<file path="src/rtl/key_press_controller_if.sv">
// Board-key side bundle of the key press controller: raw keys and switches in,
// captured data and single-cycle datapath strobes out.
interface key_press_controller_if #(
    parameter int DATA_W = 10
);
    logic              key_i;
    logic              clr_key_i;
    logic [DATA_W-1:0] sw_i;
    logic [DATA_W-1:0] data_o;
    logic              load_stb_o;
    logic              inc_stb_o;
    logic              clr_stb_o;
    logic              repeat_o;

    modport master (
        output key_i, clr_key_i, sw_i,
        input  data_o, load_stb_o, inc_stb_o, clr_stb_o, repeat_o
    );

    modport slave (
        input  key_i, clr_key_i, sw_i,
        output data_o, load_stb_o, inc_stb_o, clr_stb_o, repeat_o
    );
endinterface

</file>
<file path="src/rtl/key_press_controller.sv">
// Debounced LOAD/CLEAR key sequencer: turns noisy active-low pushbuttons into
// single-cycle load/increment/clear strobes, with auto-repeat on a long LOAD hold.
module key_press_controller #(
    parameter int DEBOUNCE_CYC = 1_000_000,
    parameter int HOLD_CYC     = 50_000_000,
    parameter int REPEAT_CYC   = 10_000_000,
    parameter int DATA_W       = 10
) (
    input  logic                  clk100_i,
    input  logic                  rstn_i,
    key_press_controller_if.slave bus
);

    localparam int DCW  = (DEBOUNCE_CYC > 1) ? $clog2(DEBOUNCE_CYC) : 1;
    localparam int TMAX = (HOLD_CYC > REPEAT_CYC) ? HOLD_CYC : REPEAT_CYC;
    localparam int TW   = (TMAX > 1) ? $clog2(TMAX) : 1;

    localparam logic [DCW-1:0] DB_LAST   = DCW'(DEBOUNCE_CYC - 1);
    localparam logic [TW-1:0]  HOLD_LAST = TW'(HOLD_CYC - 1);
    localparam logic [TW-1:0]  REP_LAST  = TW'(REPEAT_CYC - 1);

    localparam logic [1:0] S_IDLE     = 2'd0;
    localparam logic [1:0] S_PRESSED  = 2'd1;
    localparam logic [1:0] S_REPEAT   = 2'd2;
    localparam logic [1:0] S_WAIT_REL = 2'd3;

    // Bit 0 is the LOAD key, bit 1 the CLEAR key; 1 means released.
    logic [1:0]          sync1_q, sync2_q;
    logic [1:0]          debLevel_q, debPrev_q;
    logic [1:0][DCW-1:0] debCnt_q;

    logic [1:0]        state_q, state_d;
    logic [TW-1:0]     timer_q, timer_d;
    logic [DATA_W-1:0] data_q, data_d;
    logic              loadStb_q, loadStb_d;
    logic              incStb_q, incStb_d;
    logic              clrStb_q, clrStb_d;
    logic              repeat_q;

    logic loadPress, loadRelease, clrPress, loadHeld;

    always_ff @(posedge clk100_i or negedge rstn_i) begin
        if (!rstn_i) begin
            sync1_q    <= 2'b11;
            sync2_q    <= 2'b11;
            debLevel_q <= 2'b11;
            debPrev_q  <= 2'b11;
            debCnt_q   <= '0;
        end else begin
            sync1_q   <= {bus.clr_key_i, bus.key_i};
            sync2_q   <= sync1_q;
            debPrev_q <= debLevel_q;
            for (int i = 0; i < 2; i++) begin
                if (sync2_q[i] == debLevel_q[i]) begin
                    debCnt_q[i] <= '0;
                end else if (debCnt_q[i] == DB_LAST) begin
                    debLevel_q[i] <= sync2_q[i];
                    debCnt_q[i]   <= '0;
                end else begin
                    debCnt_q[i] <= debCnt_q[i] + 1'b1;
                end
            end
        end
    end

    // Events are taken one cycle after the debounced level moves, so every strobe is registered.
    assign loadPress   =  debPrev_q[0] & ~debLevel_q[0];
    assign loadRelease = ~debPrev_q[0] &  debLevel_q[0];
    assign clrPress    =  debPrev_q[1] & ~debLevel_q[1];
    assign loadHeld    = ~debLevel_q[0];

    always_comb begin
        state_d   = state_q;
        timer_d   = timer_q;
        data_d    = data_q;
        loadStb_d = 1'b0;
        incStb_d  = 1'b0;
        clrStb_d  = 1'b0;
        if (clrPress) begin
            clrStb_d = 1'b1;
            state_d  = loadHeld ? S_WAIT_REL : S_IDLE;
            timer_d  = '0;
        end else begin
            case (state_q)
                S_IDLE: begin
                    if (loadPress) begin
                        state_d   = S_PRESSED;
                        loadStb_d = 1'b1;
                        incStb_d  = 1'b1;
                        data_d    = bus.sw_i;
                        timer_d   = '0;
                    end
                end
                S_PRESSED: begin
                    if (loadRelease) begin
                        state_d = S_IDLE;
                        timer_d = '0;
                    end else if (timer_q == HOLD_LAST) begin
                        state_d  = S_REPEAT;
                        incStb_d = 1'b1;
                        timer_d  = '0;
                    end else begin
                        timer_d = timer_q + 1'b1;
                    end
                end
                S_REPEAT: begin
                    if (loadRelease) begin
                        state_d = S_IDLE;
                        timer_d = '0;
                    end else if (timer_q == REP_LAST) begin
                        incStb_d = 1'b1;
                        timer_d  = '0;
                    end else begin
                        timer_d = timer_q + 1'b1;
                    end
                end
                S_WAIT_REL: begin
                    if (loadRelease) begin
                        state_d = S_IDLE;
                    end
                end
                default: begin
                    state_d = S_IDLE;
                    timer_d = '0;
                end
            endcase
        end
    end

    always_ff @(posedge clk100_i or negedge rstn_i) begin
        if (!rstn_i) begin
            state_q   <= S_IDLE;
            timer_q   <= '0;
            data_q    <= '0;
            loadStb_q <= 1'b0;
            incStb_q  <= 1'b0;
            clrStb_q  <= 1'b0;
            repeat_q  <= 1'b0;
        end else begin
            state_q   <= state_d;
            timer_q   <= timer_d;
            data_q    <= data_d;
            loadStb_q <= loadStb_d;
            incStb_q  <= incStb_d;
            clrStb_q  <= clrStb_d;
            repeat_q  <= (state_d == S_REPEAT);
        end
    end

    assign bus.data_o     = data_q;
    assign bus.load_stb_o = loadStb_q;
    assign bus.inc_stb_o  = incStb_q;
    assign bus.clr_stb_o  = clrStb_q;
    assign bus.repeat_o   = repeat_q;

endmodule

</file>
<file path="src/flat_wrapper.sv">
// flat-port wrapper written by rule: the top's interface ports become plain ports
module key_press_controller_flat 
#(
    parameter int DEBOUNCE_CYC = 1_000_000,
    parameter int HOLD_CYC     = 50_000_000,
    parameter int REPEAT_CYC   = 10_000_000,
    parameter int DATA_W       = 10
)
  (clk100_i, rstn_i, bus_key_i, bus_clr_key_i, bus_sw_i, bus_data_o, bus_load_stb_o, bus_inc_stb_o, bus_clr_stb_o, bus_repeat_o);
  key_press_controller_if #(.DATA_W(DATA_W)) bus_i ();
  input  logic clk100_i;
  input  logic rstn_i;
  input wire logic [$bits(bus_i.key_i)-1:0] bus_key_i;
  input wire logic [$bits(bus_i.clr_key_i)-1:0] bus_clr_key_i;
  input wire logic [$bits(bus_i.sw_i)-1:0] bus_sw_i;
  output wire logic [$bits(bus_i.data_o)-1:0] bus_data_o;
  output wire logic [$bits(bus_i.load_stb_o)-1:0] bus_load_stb_o;
  output wire logic [$bits(bus_i.inc_stb_o)-1:0] bus_inc_stb_o;
  output wire logic [$bits(bus_i.clr_stb_o)-1:0] bus_clr_stb_o;
  output wire logic [$bits(bus_i.repeat_o)-1:0] bus_repeat_o;
  assign bus_i.key_i = bus_key_i;
  assign bus_i.clr_key_i = bus_clr_key_i;
  assign bus_i.sw_i = bus_sw_i;
  assign bus_data_o = bus_i.data_o;
  assign bus_load_stb_o = bus_i.load_stb_o;
  assign bus_inc_stb_o = bus_i.inc_stb_o;
  assign bus_clr_stb_o = bus_i.clr_stb_o;
  assign bus_repeat_o = bus_i.repeat_o;
  key_press_controller #(.DEBOUNCE_CYC(DEBOUNCE_CYC), .HOLD_CYC(HOLD_CYC), .REPEAT_CYC(REPEAT_CYC), .DATA_W(DATA_W)) u_core (.clk100_i(clk100_i), .rstn_i(rstn_i), .bus(bus_i));
endmodule
</file>
<file path="config.mk">
export PLATFORM = asap7
export DESIGN_NAME = key_press_controller_flat
export DESIGN_NICKNAME = d
export VERILOG_FILES = /design/src/rtl/key_press_controller_if.sv /design/src/rtl/key_press_controller.sv /design/src/flat_wrapper.sv
export SDC_FILE = /design/constraint.sdc
export NUM_CORES = 1
export LEC_CHECK = 0
export BUFFER_PORTS_ARGS = -buffer_cell BUFx2_ASAP7_75t_R
export CAP_MARGIN = 10
export CORE_MARGIN = 1
export CORE_UTILIZATION = 35
export CORNER = BC
export CTS_CLUSTER_DIAMETER = 25
export DETAILED_ROUTE_END_ITERATION = 10
export PLACE_DENSITY_LB_ADDON = 0.3
export SYNTH_ARGS = -nofsm -noshare
export SYNTH_HDL_FRONTEND = slang
export SYNTH_SLANG_ARGS = --single-unit
</file>
<file path="constraint.sdc">
# times in ps, capacitances in fF
create_clock -name clk100_i -period 250 [get_ports clk100_i]
set_input_delay 25 -clock clk100_i [delete_from_list [all_inputs] [get_ports clk100_i]]
set_output_delay 25 -clock clk100_i [all_outputs]
set_load 5 [all_outputs]
</file>
==> metrics.md, run 1 <==
| Metric | Value |
|---|---|
| Status | `completed` |
| Largest net degree at the start of global routing | `37` |
| Most used routing layer | `M2` |
| I/O Buffers | `27` |
| Power per cell area | `approximately 8600 mW/mm2` |
| Maximum clock insertion buffer count | `2` |
| Final setup viols | `0` |
| Area Overhead vs Synth | `22.2%` |
| Clock power frac | `0.468` |
| Kind of critical path | `register to register` |
| N_diodes | `0` |
| Filler cells | `between 800 and 900` |
| #FFs+latches synth | `90` |
| Synth warnings | `1` |
| Vias in the first global route | `4198` |
| H-tree lvl count | `3` |
| Vias | `about 4500` |
| Peak Freq | `4080 MHz` |
| RD Place Congestion | `between 0.5 and 0.6` |
| First-pass GRT wire length | `1900 um` |
| M4 Use GR | `0.0204` |
| Core ar. | `between 150 and 200 um2` |
| Worst-Skew Late Latency | `roughly 49 ps` |
| Syn_area_per_cell | `between 0.15 and 0.2 um2` |
| Post-Syn Instances | `~430` |
| Die width | `approximately 16 um` |
| Total global routing overflow | `0` |
| Detailed Route Iter0 Violations | `173` |
| Die Outline Area | `about 250 um2` |
| CP Capture Type | `register` |
| Lkg Pwr | `between 30 and 40 nW` |
| Hold Worst Slack | `about 6.5 ps` |
| Unrepaired setup endpoints after global routing | `no` |
| M2 Track Usage GR | `0.134` |
| Detail Placement HPWL | `between 700 and 800 um` |
| Ports | `28` |
| Number of iterations in the first detailed-routing pass | `4` |
| IR drop worst, VDD | `~2.9 mV` |
| Sequential fraction of the synthesis area | `0.521` |
| Power consumption | `about 0.7 mW` |
| Rel. slew slack | `0.577` |
| Worst Clk Skew | `around 3.8 ps` |
| Reg-to-Reg Start | `u_core.debCnt_q[20]` |
| Highest-count cells in the layout ignoring fill and taps | `DFFASRHQNx1, TIEHIx1, BUFx2, AND3x1, INVx1` |
| Crit-path max FO | `5` |
| Design Area, Final | `roughly 80 um2` |
| WL final | `roughly 1100 um` |
| Site row count | `50` |
| Initial core utilization | `0.357` |
| Period utilization | `0.981` |
| Crit path launch | `u_core.debCnt_q[20]` |
| CTS tree | `built` |
| CTS Buf Count | `9` |
| DRC | `0` |
| Max Cap Viol | `0` |
| CP required | `approximately 290 ps` |
| Final slew viol count | `0` |
| Worst slew pin tran | `roughly 140 ps` |
| Vias/cell | `roughly 6.3` |
| Clock slew at reported path FFs | `roughly 18 ps` |
| PostCTS Resize Cnt | `0` |
| NumNets Final | `622` |
| Post-route minimum period | `245 ps` |
| Comb pwr share | `0.085` |
| Sw Ratio | `0.313` |
| M3 GRT Util | `0.114` |
| Layout cell share with drive strength beyond 1 | `0.292` |
| WP data arrival | `~280 ps` |
| Sw Pwr | `approximately 0.22 mW` |
| Hold WC Path Type | `input port to asynchronous set/reset pin` |
| DIE HEIGHT | `around 16 um` |
| Antenna-violating nets left | `0` |
| Setup TNS | `0 ps` |
| Drt wl/cell | `1.56 um` |
| Netlist cell types | `29` |
| Root Driver | `BUFx4` |
| Gr usage total | `0.0580` |
| Placed Area | `between 70 and 80 um2` |
| Netlist Area Pre-Place | `65.5 um2` |
| Sequential share of power | `0.447` |
| Hold Fails Final Rpt | `0` |
| Startpoint class of the critical path | `register` |
| R2R Setup Slk | `5 ps` |
| Internal cell power | `between 0.4 and 0.5 mW` |
| Clock sink total | `90` |
-- critical path, cell delays in order (launching register included) --
cell,delay (ps)
DFFASRHQNx1,45
OR5x1,41
OR5x1,37
OR4x2,35
OR3x4,37
XOR2x2,25
AND2x2,14
-- power groups by stage --
stage	sequential (mW)	clock (mW)	combinational (mW)
2_1_floorplan	0.319	0	0.0252
3_3_place_gp	0.318	0	0.0492
3_5_place_dp	0.318	0	0.0496
4_1_cts	0.308	0.331	0.0582
5_1_grt	0.308	0.344	0.0624
6_report	0.308	0.322	0.0583
-- final cells by class --
cell class,count,area (um2),area share
clock inverter,1,0.102,0.00127
multi-input combinational,284,28.4,0.355
tap,100,2.92,0.0364
timing repair buffer,90,7.17,0.0896
tie,90,3.94,0.0492
sequential,90,34.1,0.426
clock buffer,15,1.56,0.0195
inverter,43,1.88,0.0235
-- layer usage --
metal / part of all wire / wire length [um]
M4: 0.060 / 67
M5: 0.022 / 24
M2: 0.42 / 468
M7: 0 / 0
M6: 0 / 0
M3: 0.50 / 554
-- cells by family after synthesis --
group	count (synthesis)	share of synthesized area
simple gates	211	0.302
flops	90	0.521
buf+inv	58	0.0454
compound gates	54	0.0850
xor+xnor	19	0.0465
other cells	1	0.000668
-- synthesized netlist by cell type, drive strengths merged --
library cell   n  area [um2]
OR5           12        1.40
AND5           3       0.350
AND4           7       0.714
NOR3           4       0.642
OR2           17        1.55
AO32           2       0.233
AOI21          1       0.117
NOR2          15        1.31
NAND3          1       0.160
INV           43        1.88
BUF           15        1.09
OA21           6       0.612
AND3          48        4.20
OR3           31        2.80
NAND2         33        2.89
XNOR2          3       0.481
DFFASRHQN     90        34.1
OAI21         13        1.52
OAI22          1       0.146
TIEHI          1      0.0437
AND2          23        2.01
AOI211         1       0.175
OR4           17        1.75
XOR2          16        2.57
AO21          25        2.19
OA211          5       0.583
-- through the flow --
stage          utilization  instances  setup slack, ps
2_1_floorplan            -        522            -9.63
3_3_place_gp         0.416        671             4.84
3_5_place_dp         0.416        671             1.56
4_1_cts              0.435        712            0.268
5_1_grt              0.436        713            0.703
6_report             0.436        713             4.83
-- sequential cells by signal, indices dropped and copies added, names as in the netlist --
name,flops
u_core.debCnt_q,40
u_core.bus.clr_stb_o,1
u_core.timer_q,26
u_core.bus.inc_stb_o,1
u_core.state_q,2
u_core.bus.data_o,10
u_core.bus.load_stb_o,1
u_core.debPrev_q,2
u_core.sync2_q,2
u_core.bus.repeat_o,1
u_core.sync1_q,2
u_core.debLevel_q,2
-- final timing paths --
| kind | endpoint | cells after the start |
|---|---|---|
| worst max register to register | u_core.debCnt_q[37] | 6 |
| worst min-delay path | u_core.bus.data_o[5] | 2 |
| worst max-delay path | u_core.debCnt_q[37] | 6 |
| worst min register to register | u_core.sync2_q[1] | 1 |
| min in group clk100_i | u_core.sync1_q[1] | 4 |
| max in group asynchronous | u_core.debCnt_q[25] | 3 |
-- repair_timing --
action,CTS,global route
setup buffers,0,1
endpoints found under the hold margin,19,0
setup endpoints to repair,0,2
hold buffers,25,0
No activity file was read; power rests on OpenSTA's default activity.
==> run 2: changes to the inputs <==
Settings changed: ABC_AREA from default to 1, CORE_ASPECT_RATIO from default to 0.9.
==> run 2 against run 1 <==
Against the previous run: final area grew 10%; clock skew fell by 0.68 ps; die area increased by 13%; worst hold slack got worse by 5.4 ps; synthesized cell count increased by 23%; via count is 6.8% higher; utilization is 2.1 points lower; critical path depth is 3 higher; combinational power is 6.3% lower.
==> metrics.md, run 2 <==
| Metric | Value |
|---|---|
| Crit path top cell by count | `NAND2x2` |
| Vias in the first global route | `between 4000 and 5000` |
| Worst Clk Skew | `3.11 ps` |
| Sw Pwr | `between 0.2 and 0.25 mW` |
| Sequential share of power | `0.424` |
| DIE HEIGHT | `roughly 16 um` |
| I/O Buffers | `27` |
| Design Area, Final | `88.2 um2` |
| Detailed Route Iter0 Violations | `between 90 and 100` |
| CTS tree | `built` |
| Syn_area_per_cell | `between 0.1 and 0.15 um2` |
| Final setup viols | `0` |
| RD Place Congestion | `0.560` |
| Clock power frac | `0.500` |
| R2R Setup Slk | `between 20 and 25 ps` |
| Slowest cell on crit path | `DFFASRHQNx1` |
| Ports | `28` |
| Biggest register | `u_core.debCnt_q` |
| Unrepaired setup endpoints after global routing | `no` |
| Hold Fails Final Rpt | `0` |
| Status | `completed` |
| Power per cell area | `around 8000 mW/mm2` |
| Post-synth top area cell | `DFFASRHQNx1` |
| Crit path cell chain | `NOR2x2 > NAND2x2 > NOR2x2 > NAND2x2 > OAI21x1 > NAND2x2 > AOI21x1 > BUFx6f > NOR2x1` |
| Lkg Pwr | `40.7 nW` |
| Post-synthesis async set-or-reset flop share | `1.00` |
| Die width | `17.5 um` |
| Drt wl/cell | `roughly 1.6 um` |
| Peak Freq | `around 4400 MHz` |
| Area Overhead vs Synth | `16.9%` |
| WP data arrival | `about 260 ps` |
| Vias | `approximately 4800` |
| Total global routing overflow | `0` |
| Number of iterations in the first detailed-routing pass | `3` |
| Root Driver | `BUFx4` |
| Util after Layout | `0.415` |
| Post-route minimum period | `227 ps` |
| Vias/cell | `6.02` |
| Post-Syn Instances | `531` |
| First-pass GRT wire length | `about 2100 um` |
| Synth warnings | `1` |
| Rel. slew slack | `0.585` |
| Post-CTS Repair Setup Buffers | `0` |
| WL final | `around 1200 um` |
| Top Family by Delay on Critical Path | `simple AND/OR/NAND/NOR gates` |
| Most numerous cell in the Yosys netlist | `DFFASRHQNx1` |
| Sw Ratio | `0.309` |
| Final slew viol count | `0` |
| CP bufs+invs | `1` |
| Largest net degree at the start of global routing | `33` |
| Hold WC Path Type | `input port to asynchronous set/reset pin` |
| Sequential fraction of the synthesis area | `0.452` |
| Gr usage total | `0.0579` |
| Crit-path max FO | `18` |
| Power consumption | `0.725 mW` |
| #FFs+latches synth | `90` |
| CTS Buf Count | `9` |
| IR drop worst, VDD | `a little under 3 mV` |
| Most used DFF post-synth | `DFFASRHQNx1` |
| CP Capture Type | `register` |
| Worst path max stage delay | `roughly 60 ps` |
| Top cell type's share of synthesized area | `0.452` |
| Worst-Skew Late Latency | `approximately 49 ps` |
| Maximum clock insertion buffer count | `2` |
| Comb pwr share | `0.075` |
| Startpoint class of the critical path | `register` |
| Clock slew at reported path FFs | `between 15 and 20 ps` |
| Max Cap Viol | `0` |
| Kind of critical path | `register to register` |
| Layout cell share with drive strength beyond 1 | `0.226` |
| N_diodes | `0` |
| Synth cell count leaders | `DFFASRHQNx1, INVx1, NOR2x1` |
| CP required | `roughly 280 ps` |
| Site row count | `between 50 and 60` |
| NumNets Final | `700` |
| Netlist cell types | `29` |
| Placed Area | `around 84 um2` |
| DRC | `0` |
| Clock sink total | `90` |
| Area contributors post-synth | `DFFASRHQNx1, NOR2x1, NAND2x1` |
| Netlist Area Pre-Place | `75.5 um2` |
| Internal cell power | `roughly 0.50 mW` |
| Period utilization | `0.909` |
| Setup TNS | `0 ps` |
| H-tree lvl count | `3` |
| Number of flip-flops in the largest register | `40` |
| Detail Placement HPWL | `approximately 940 um` |
| Highest-count cells in the layout ignoring fill and taps | `DFFASRHQNx1, TIEHIx1, INVx1, NOR2x1, NAND2x1` |
| Core ar. | `roughly 210 um2` |
| Initial core utilization | `0.355` |
| Worst slew pin tran | `roughly 130 ps` |
| Antenna-violating nets left | `0` |
| Die Outline Area | `between 200 and 300 um2` |
[run 2: cell types whose count changed after synthesis, sizes merged, moves of 8 or more]
| cell | change |
|---|---|
| OR3 | -31 |
| OR2 | -15 |
| NOR2 | +75 |
| AND3 | -14 |
| AOI21 | +13 |
| OR5 | -12 |
| INV | +44 |
| OR4 | -14 |
| NAND2 | +36 |
| BUF | -9 |
| NAND3 | +12 |
| NOR3 | +8 |
[run 2: timing repair]
action | CTS | global route
hold buffers | 27 | 0
hold endpoints to repair | 26 | 0
gates resized for setup | 0 | 0
[run 2: cell families (layout without fill, tap and decap cells)]
family	after synthesis	in the layout	share of synthesized area
AO/OA/AOI/OAI	76	76	0.106
XOR/XNOR	20	20	0.0425
buffers and inverters	93	164	0.0614
flip-flops	90	90	0.452
other	1	90	0.000579
AND/OR/NAND/NOR	251	251	0.337
[run 2: power by group through the flow]
stage                     Clock [mW]  Sequential, mW  Combinational [mW]
final                          0.363           0.308              0.0546
after global routing           0.384           0.308              0.0589
after CTS                      0.371           0.308              0.0546
after detailed placement           0           0.318              0.0454
after global placement             0           0.318              0.0450
after floorplan                    0           0.317              0.0259
[run 2: layout make-up]
class | count | area (um2)
clock buffers | 14 | 1.75
repair buffers | 61 | 4.67
flip-flops and latches | 90 | 34.1
well taps | 102 | 2.97
inverters | 87 | 3.89
clock inverters | 2 | 0.204
multi-input cells | 347 | 36.7
fillers | 1040 | 124
tie cells | 90 | 3.94
[run 2: per-stage QoR]
step / std cells / setup slack (ps) / hold slack (ps)
after CTS: 793 / 25.4 / 3.65
final: 793 / 22.7 / 1.03
after global placement: 750 / 30.1 / 26.3
after detailed placement: 750 / 27.9 / 26.3
after global routing: 793 / 16.6 / 1.46
after floorplan: 620 / 32.1 / -0.792
[run 2: path summary, 6_finish.rpt]
kind,start,endpoint,depth (start not counted)
max,u_core.timer_q[14],u_core.timer_q[9],9
min,rstn_i,u_core.timer_q[22],2
max reg2reg,u_core.timer_q[14],u_core.timer_q[9],9
min reg2reg,u_core.sync1_q[0],u_core.sync2_q[0],1
max in group asynchronous,rstn_i,u_core.debCnt_q[30],3
min in group clk100_i,bus_key_i,u_core.sync1_q[0],4
[run 2: routing by layer]
layer  global-route usage  wire (um)
M7                      0          0
M4                 0.0174         76
M5                 0.0125         22
M6                      0          0
M2                  0.139        553
M3                  0.114        593
==> run 3: changes to the inputs <==
Settings changed: CORE_ASPECT_RATIO 0.9 to 1.5.
==> run 3 against run 2 <==
Against the previous run: die area increased by 0.41%; global-route usage hardly changed; power down 3.8%; non-clock buffer count up 1; via count rose by 0.21%; utilization rose by 0.32 points; sequential power barely moved; register-to-register slack worse by 2 ps; worst hold slack gained 7.4 ps; final cell count rose by 3.9%; largest cell class unchanged.
==> metrics.md, run 3 (synthesis results as in run 2) <==
| Metric | Value |
|---|---|
| Status | `completed` |
| Power consumption | `roughly 0.70 mW` |
| Number of iterations in the first detailed-routing pass | `3` |
| Drt wl/cell | `1.50 um` |
| Worst reg-to-reg path cell count | `9` |
| Vias/cell | `around 5.8` |
| CP required | `around 280 ps` |
| Post-CTS Repair Setup Buffers | `0` |
| Placed cells | `a little under 800` |
| Reg-to-Reg Start | `u_core.timer_q[14]` |
| Setup TNS | `0 ps` |
| Die width | `14.0 um` |
| Final slew viol count | `0` |
| Detailed Route Iter0 Violations | `123` |
| WL final | `roughly 1200 um` |
| R2R Setup Slk | `21 ps` |
| Max Cap Viol | `0` |
| Area Overhead vs Synth | `17.8%` |
| Unrepaired setup endpoints after global routing | `no` |
| Vias | `~4800` |
| # hold bufs at CTS | `27` |
| Peak Freq | `4360 MHz` |
| Placed Area | `85.1 um2` |
| Site row count | `66` |
| First-pass GRT wire length | `2140 um` |
| Design Area, Final | `around 90 um2` |
| Clock sink total | `90` |
| Period utilization | `0.917` |
| Worst Clk Skew | `between 4 and 5 ps` |
| Maximum clock insertion buffer count | `2` |
| RD Place Congestion | `0.539` |
| Hold path depth | `4` |
| I/O Buffers | `27` |
| Crit-path max FO | `18` |
| Hold WC Path Type | `input port to register` |
| Antenna-violating nets left | `0` |
| Non-Filler Instances | `between 800 and 900` |
| Total global routing overflow | `0` |
| Util after Layout | `0.418` |
| CTS Buf Count | `9` |
| Worst slew pin tran | `approximately 120 ps` |
| Highest-count cells in the layout ignoring fill and taps | `DFFASRHQNx1, TIEHIx1, INVx1, NOR2x1, NAND2x1` |
| Gr usage total | `0.0576` |
| Initial core utilization | `0.355` |
| Layout cell share with drive strength beyond 1 | `0.227` |
| Worst-Skew Late Latency | `about 50 ps` |
| Worst path max stage delay | `between 50 and 60 ps` |
| Place WS | `between 20 and 30 ps` |
| IR drop worst, VDD | `~3.3 mV` |
| Hold-critical path endpoint | `u_core.sync1_q[1]` |
| Final Worst Setup Slack | `20.9 ps` |
| Final setup viols | `0` |
| Clock slew at reported path FFs | `around 20 ps` |
| Largest net degree at the start of global routing | `33` |
| Hold Fails Final Rpt | `0` |
| DIE HEIGHT | `roughly 20 um` |
| Hold Startpoint | `bus_clr_key_i` |
| Slowest cell on crit path | `DFFASRHQNx1` |
| H-tree lvl count | `3` |
| Power per cell area | `slightly below 8000 mW/mm2` |
| Rel. slew slack | `0.615` |
| Top Family by Delay on Critical Path | `simple AND/OR/NAND/NOR gates` |
| Crit path cell chain | `NOR2x2 > NAND2x2 > NOR2x2 > NAND2x2 > OAI21x1 > NAND2x2 > AOI21x1 > BUFx6f > NOR2x1` |
| N_diodes | `0` |
| Post-route minimum period | `approximately 230 ps` |
| Number of flip-flops in the largest register | `40` |
| NumNets Final | `between 700 and 800` |
| Detail Placement HPWL | `957 um` |
| CP Capture Type | `register` |
| CTS tree | `built` |
| Kind of critical path | `register to register` |
| Crit path top cell by count | `NAND2x2` |
| Die Outline Area | `roughly 280 um2` |
| Biggest register | `u_core.debCnt_q` |
| CP bufs+invs | `1` |
| Core ar. | `about 210 um2` |
| PostCTS Resize Cnt | `0` |
| WP data arrival | `roughly 260 ps` |
| Lkg Pwr | `a little over 40 nW` |
| Startpoint class of the critical path | `register` |
| Root Driver | `BUFx4` |
| DRC | `0` |
| Ports | `28` |
| Hold Worst Slack | `about 8.4 ps` |
| Vias in the first global route | `between 4000 and 5000` |
| R2r endpoint | `u_core.timer_q[9]` |
==> run 3: cell type report <==
class	count	area, um2
well taps	132	3.85
clock buffers	13	1.47
inverters	87	3.89
flip-flops and latches	90	34.1
tie cells	90	3.94
clock inverters	3	0.262
fillers	1070	124
multi-input cells	347	36.7
repair buffers	62	4.68
==> run 3: worst min-delay path, delay by kind of cell <==
family	cells	cell delay [ps]
buf+inv	4	46
==> run 3: worst max-delay path by stage <==
stage	startpoint	to	slack [ps]	cells past startpoint
finish	u_core.timer_q[14]	u_core.timer_q[9]	21	9
global route	u_core.timer_q[14]	u_core.timer_q[12]	13	9
CTS	u_core.timer_q[14]	u_core.timer_q[9]	23	9
detailed placement	u_core.timer_q[14]	u_core.timer_q[9]	26	9
global placement	u_core.timer_q[14]	u_core.timer_q[23]	28	9
floorplan	u_core.timer_q[14]	u_core.timer_q[15]	32	10
==> run 3: report_power, final <==
group	switching [mW]	internal [mW]
registers	0.00314	0.305
clock network	0.186	0.149
logic	0.0365	0.0182
total	0.226	0.472
==> run 3: metal layers <==
metal	global-route usage	vias up	routed length, um
M1	-	1891	-
M2	0.114	2738	443
M3	0.130	128	705
M4	0.0138	28	60
M5	0.0196	0	31
M6	0	0	0
M7	0	-	0
